## config.mk

```make
export PLATFORM = ihp-sg13g2
export DESIGN_NAME = pipe_stage_reg
export DESIGN_NICKNAME = d
export VERILOG_FILES = /design/src/rtl/pipe_pkg.sv /design/src/rtl/pipe_skid_entry.sv /design/src/rtl/pipe_stage_reg.sv
export SDC_FILE = /design/constraint.sdc
export NUM_CORES = 1
export LEC_CHECK = 0
export BUFFER_PORTS_ARGS = -buffer_cell sg13g2_buf_2
export CAP_MARGIN = 20
export CELL_PAD_IN_SITES_DETAIL_PLACEMENT = 1
export CELL_PAD_IN_SITES_GLOBAL_PLACEMENT = 1
export CORE_MARGIN = 20
export CORE_UTILIZATION = 40
export DETAILED_ROUTE_END_ITERATION = 6
export GPL_ROUTABILITY_DRIVEN = 0
export PLACE_DENSITY = 0.72
export SYNTH_ARGS = -nofsm -noshare
export SYNTH_HDL_FRONTEND = slang
export SYNTH_SLANG_ARGS = --single-unit
```

## constraint.sdc

```tcl
create_clock -name clk -period 1.4 [get_ports clk]
set_clock_uncertainty 0.2 [all_clocks]
set_input_delay 0.14 -clock clk [delete_from_list [all_inputs] [get_ports clk]]
set_output_delay 0.14 -clock clk [all_outputs]
set_load 0.02 [all_outputs]
```

## src/rtl/pipe_pkg.sv

```systemverilog
// Shared definitions for the pipeline stage register: occupancy encoding
// and the zero-payload constant used on reset and flush.
package pipe_pkg;

    localparam logic [1:0] EMPTY = 2'd0;
    localparam logic [1:0] FULL1 = 2'd1;
    localparam logic [1:0] FULL2 = 2'd2;

    // Replicated to any payload width as {DATA_W{PIPE_ZERO_BIT}}
    localparam logic PIPE_ZERO_BIT = 1'b0;

endpackage

```

## src/rtl/pipe_skid_entry.sv

```systemverilog
// Single valid + payload register with load and clear; used for both the
// main entry and the skid entry of pipe_stage_reg.
module pipe_skid_entry
    import pipe_pkg::*;
#(
    parameter int DATA_W = 64
) (
    input  logic              clk,
    input  logic              rst,
    input  logic              load,
    input  logic              clear,
    input  logic              zero,
    input  logic [DATA_W-1:0] d,
    output logic              vld,
    output logic [DATA_W-1:0] q
);

    logic              vld_p0;
    logic [DATA_W-1:0] data_p0;

    // Clear wins over load; zero only touches the data bits
    always_ff @(posedge clk) begin
        if (rst) begin
            vld_p0  <= 1'b0;
            data_p0 <= {DATA_W{PIPE_ZERO_BIT}};
        end else begin
            if (clear)
                vld_p0 <= 1'b0;
            else if (load)
                vld_p0 <= 1'b1;

            if (zero)
                data_p0 <= {DATA_W{PIPE_ZERO_BIT}};
            else if (load && !clear)
                data_p0 <= d;
        end
    end

    assign vld = vld_p0;
    assign q   = data_p0;

endmodule

```

## src/rtl/pipe_stage_reg.sv

```systemverilog
// Reusable pipeline boundary register with valid/ready handshake, hazard
// stall, flush-to-bubble and an optional two-entry skid buffer.
module pipe_stage_reg
    import pipe_pkg::*;
#(
    parameter int DATA_W     = 64,
    parameter bit SKID_EN    = 1'b1,
    parameter bit FLUSH_ZERO = 1'b1
) (
    input  logic              clk,
    input  logic              rst,
    input  logic              in_valid,
    output logic              in_ready,
    input  logic [DATA_W-1:0] in_data,
    output logic              out_valid,
    input  logic              out_ready,
    output logic [DATA_W-1:0] out_data,
    input  logic              stall,
    input  logic              flush,
    output logic [1:0]        occ
);

    logic              in_fire;
    logic              out_fire;
    logic              main_vld;
    logic              skid_vld;
    logic [DATA_W-1:0] main_q;
    logic [DATA_W-1:0] skid_q;
    logic [DATA_W-1:0] main_d;
    logic              main_load;
    logic              main_clr;
    logic              skid_load;
    logic              skid_clr;
    logic              zero_on_flush;
    logic [1:0]        state;
    logic [1:0]        state_d;

    // Occupancy is decoded from the entry valids; the skid is only ever
    // filled while the main entry is full
    assign state = skid_vld ? FULL2 : (main_vld ? FULL1 : EMPTY);

    assign in_fire       = in_valid & in_ready;
    assign out_fire      = main_vld & out_ready & ~stall;
    assign zero_on_flush = flush & FLUSH_ZERO;

    assign out_valid = main_vld;
    assign out_data  = main_q;
    assign occ       = state;

    always_comb begin
        main_load = 1'b0;
        main_clr  = 1'b0;
        main_d    = in_data;
        skid_load = 1'b0;
        skid_clr  = 1'b0;
        state_d   = state;
        if (flush) begin
            main_clr = 1'b1;
            skid_clr = 1'b1;
            state_d  = EMPTY;
        end else begin
            case (state)
                EMPTY: begin
                    if (in_fire) begin
                        main_load = 1'b1;
                        state_d   = FULL1;
                    end
                end
                FULL1: begin
                    if (in_fire && !out_fire && SKID_EN) begin
                        skid_load = 1'b1;
                        state_d   = FULL2;
                    end else if (in_fire) begin
                        main_load = 1'b1;
                    end else if (out_fire) begin
                        main_clr = 1'b1;
                        state_d  = EMPTY;
                    end
                end
                FULL2: begin
                    if (out_fire) begin
                        main_load = 1'b1;
                        main_d    = skid_q;
                        skid_clr  = 1'b1;
                        state_d   = FULL1;
                    end
                end
                default: ;
            endcase
        end
    end

    pipe_skid_entry #(.DATA_W(DATA_W)) u_main (
        .clk   (clk),
        .rst   (rst),
        .load  (main_load),
        .clear (main_clr),
        .zero  (zero_on_flush),
        .d     (main_d),
        .vld   (main_vld),
        .q     (main_q)
    );

    generate
        if (SKID_EN) begin : g_skid
            logic rdy_p0;

            pipe_skid_entry #(.DATA_W(DATA_W)) u_skid (
                .clk   (clk),
                .rst   (rst),
                .load  (skid_load),
                .clear (skid_clr),
                .zero  (zero_on_flush),
                .d     (in_data),
                .vld   (skid_vld),
                .q     (skid_q)
            );

            // Registered ready: low only when the next state has both entries full
            always_ff @(posedge clk) begin
                if (rst)
                    rdy_p0 <= 1'b0;
                else
                    rdy_p0 <= (state_d != FULL2);
            end

            assign in_ready = rdy_p0;
        end else begin : g_noskid
            assign skid_vld = 1'b0;
            assign skid_q   = {DATA_W{PIPE_ZERO_BIT}};
            assign in_ready = ~rst & (~main_vld | (out_ready & ~stall));
        end
    endgenerate

endmodule

```

==> reports/summary.txt <==
Relative slew slack: 92.3%
Crit-path leading delay family: buffers and inverters
Placed Cells: 988
Total congestion overflow: 0
Area of the multi-input gates: 4620 µm²
Endpoints failing setup: 15
CTS sink cnt: 131
Final Critical Period: 1430 ps
DR vias/cell: 5.39
Critical path class: in -> reg
Most frequent cell after synthesis: a21oi_1
Max Root-Sink Buffers: 3
CTS tree: built
Unique masters post-synth: 24
Metal3 Use GR: 12.5%
Routing usage on Metal2: 22.5%
Die H: 215 µm
Required @ worst endpoint: 1440 ps
# nets final: 1190
Final cell count without fillers: 1121
Peak supply drop: 24.0 mV
Max frequency: 699 MHz
Top cells by area, synth: dfrbpq_1, a21oi_1, nand2_1, a21oi_2, and3_1
Design area: 17500 µm²
N_diodes: 0
WL per Instance: 26.8 µm
Max-fanout violation count: 1
GRT Util Overall: 8.52%
Hold Crit Class: in -> reg
Setup crit start kind: input port
Largest net degree at the start of global routing: 17
Sequential share of the synthesized area: 52.3%
Yosys reg bits: 131
Crit end category: flop
Period utilisation layout: 102%
P per Cell Area: 608 nW/µm²
Clock transition at path regs: 20 ps
Vias in the first global route: 6517
Mapped Area: 12300 µm²
Reg area: 6420 µm²
Number of buffers created by CTS: 49
Pwr Total: 0.0106 W
CP max stage cell: dlygate4sd3_1
Max-slew violation count: 0
Max Cap Viol: 0
Number of tapcells: 0
GR Layer Usage Metal4: 0.116%
# rows: 45
Via count: 6039
Worst path cell trace: buf_2 -> dlygate4sd3_1 -> nand3b_1 -> buf_2 -> nor3_2 -> buf_8 -> buf_4 -> buf_8 -> nand2_1 -> a21oi_1
First-pass GRT wire length: 44900 µm
Slew at the pin closest to its max-slew limit: 193 ps
Slowest stage delay, CP: 390 ps
Initial Util: 41.3%
1st-pass router iterations: 6
Top post-synthesis cells by count: a21oi_1, dfrbpq_1, nand2_1
# DRC: 0
Bufs and invs on worst path: 6
Port Buf Inserts: 137
Root buf cell: buf_8
WL final: 30000 µm
H-tree levels: 5
Leakage power: 794 nW
Post-synth top area share: 52.3%
Grt peak-use layer: Metal2
Die area: 46300 µm²
RSZ-0062 raised after global routing: true
Syn Inst Count: 670
Final Hold Vio Count: 0
Placed cell area: 14400 µm²
Failing checks: fanout limit, setup timing
I/O pin count: 138
Clock latency on the worst-skew pair: 370 ps
Synth warn: 1
Antenna-violating nets left: 0
Status: finished with violations
1st-iter DRT viols: 263
Share of layout cells above drive strength 1: 30.7%
Core Area: 29700 µm²
Fill cells: 1922
Initial antenna violation count: 0
WP data arrival: 1470 ps
Most frequently used flop master after synthesis: dfrbpq_1
Cell taking the most area after synthesis: dfrbpq_1
Detailed placement HPWL: 22400 µm
Final setup margin: -30.1 ps
Area growth, synth to finish: 42.9%
Avg Synthesized Cell Area: 18.3 µm²
Tightest hold margin: 31.1 ps
Max Fanout on Critical Path: 4
Die width: 215 µm
==> where the power goes <==
part | internal [W] | switching (W) | total [W]
registers | 0.00516 | 0.0000249 | 0.00518
clock network | 0.00339 | 0.00139 | 0.00477
logic | 0.000333 | 0.000354 | 0.000687
total | 0.00888 | 0.00176 | 0.0106
==> kinds of logic after synthesis <==
kind of cell | Yosys count | synth area share (%)
AO/OA/AOI/OAI | 261 | 21.8
AND/OR/NAND/NOR | 205 | 15.3
flip-flops | 131 | 52.3
buffers and inverters | 72 | 10.5
other | 1 | 0.0592
==> sequential cells by signal, indices dropped and copies added (netlist names) <==
register	cells
g_skid.u_skid.vld	1
u_main.vld	1
g_skid.u_skid.q	64
u_main.q	64
in_ready	1
==> path summary, 6_finish.rpt <==
path / start / end / slack (ps) / depth (start not counted)
setup / recovery: in_valid / g_skid.u_skid.q[40]$_SDFFE_PP0P_ / -30 / 10
hold / removal: in_valid / g_skid.u_skid.q[61]$_SDFFE_PP0P_ / 30 / 5
setup reg to reg: in_ready$_SDFF_PP0_ / g_skid.u_skid.q[40]$_SDFFE_PP0P_ / 0 / 8
hold reg to reg: g_skid.u_skid.q[18]$_SDFFE_PP0P_ / g_skid.u_skid.q[18]$_SDFFE_PP0P_ / 100 / 2
==> metal layers <==
| layer | wire length [µm] | vias up |
|---|---|---|
| Metal5 | 1 | - |
| Metal4 | 503 | 2 |
| Metal3 | 12100 | 69 |
| Metal2 | 17500 | 2769 |
| Metal1 | - | 3199 |
==> cells in the final DEF (no fill, tap or decap), types with 2 or more instances in the layout <==
cell           count
tiehi            131
dlygate4sd3_1     69
a22oi_1            2
and3_1            64
dfrbpq_1         128
nand2_2            8
a21oi_2           63
o21ai_1           65
buf_1             51
buf_16            18
inv_1              6
buf_2            175
dfrbpq_2           3
a21oi_1          131
nand2_1          122
buf_4             17
buf_8             57
==> final cells by class <==
class                      instances  share of cell area, %
sequential                       131                   36.7
tie                              131                   5.43
timing repair buffer             338                   22.8
multi-input combinational        466                   26.4
clock buffer                      49                   8.59
clock inverter                     3                 0.0932
inverter                           3                 0.0932
==> stage by stage <==
stage | utilization, % | TNS [ps] | worst slack [ps]
4_1_cts | 57.5 | -76.2 | -15.7
6_report | 58.9 | -143 | -30.1
5_1_grt | 58.9 | -945 | -51.7
3_3_place_gp | 48.3 | -2.06 | -2.06
3_5_place_dp | 48.4 | -2970 | -288
2_1_floorplan | - | 0 | 137
==> worst reg2reg max path, stage by stage, from the launching register on <==
cell and delay, ps:
dfrbpq_2 200, nand3b_1 130, buf_2 120, nor3_2 170
buf_8 130, buf_4 100, buf_8 80, nand2_1 70
a21oi_1 80
==> repair_timing <==
action / in CTS / in global routing
setup buffers: 5 / 9
endpoints found under the setup margin: 100 / 114
gates resized for setup: 15 / 71
cloned: 0 / 0
hold buffers: 69 / 0
endpoints found under the hold margin: 131 / 0
pin swaps: 4 / 7
Note: power is estimated with default switching activity, not from simulation.
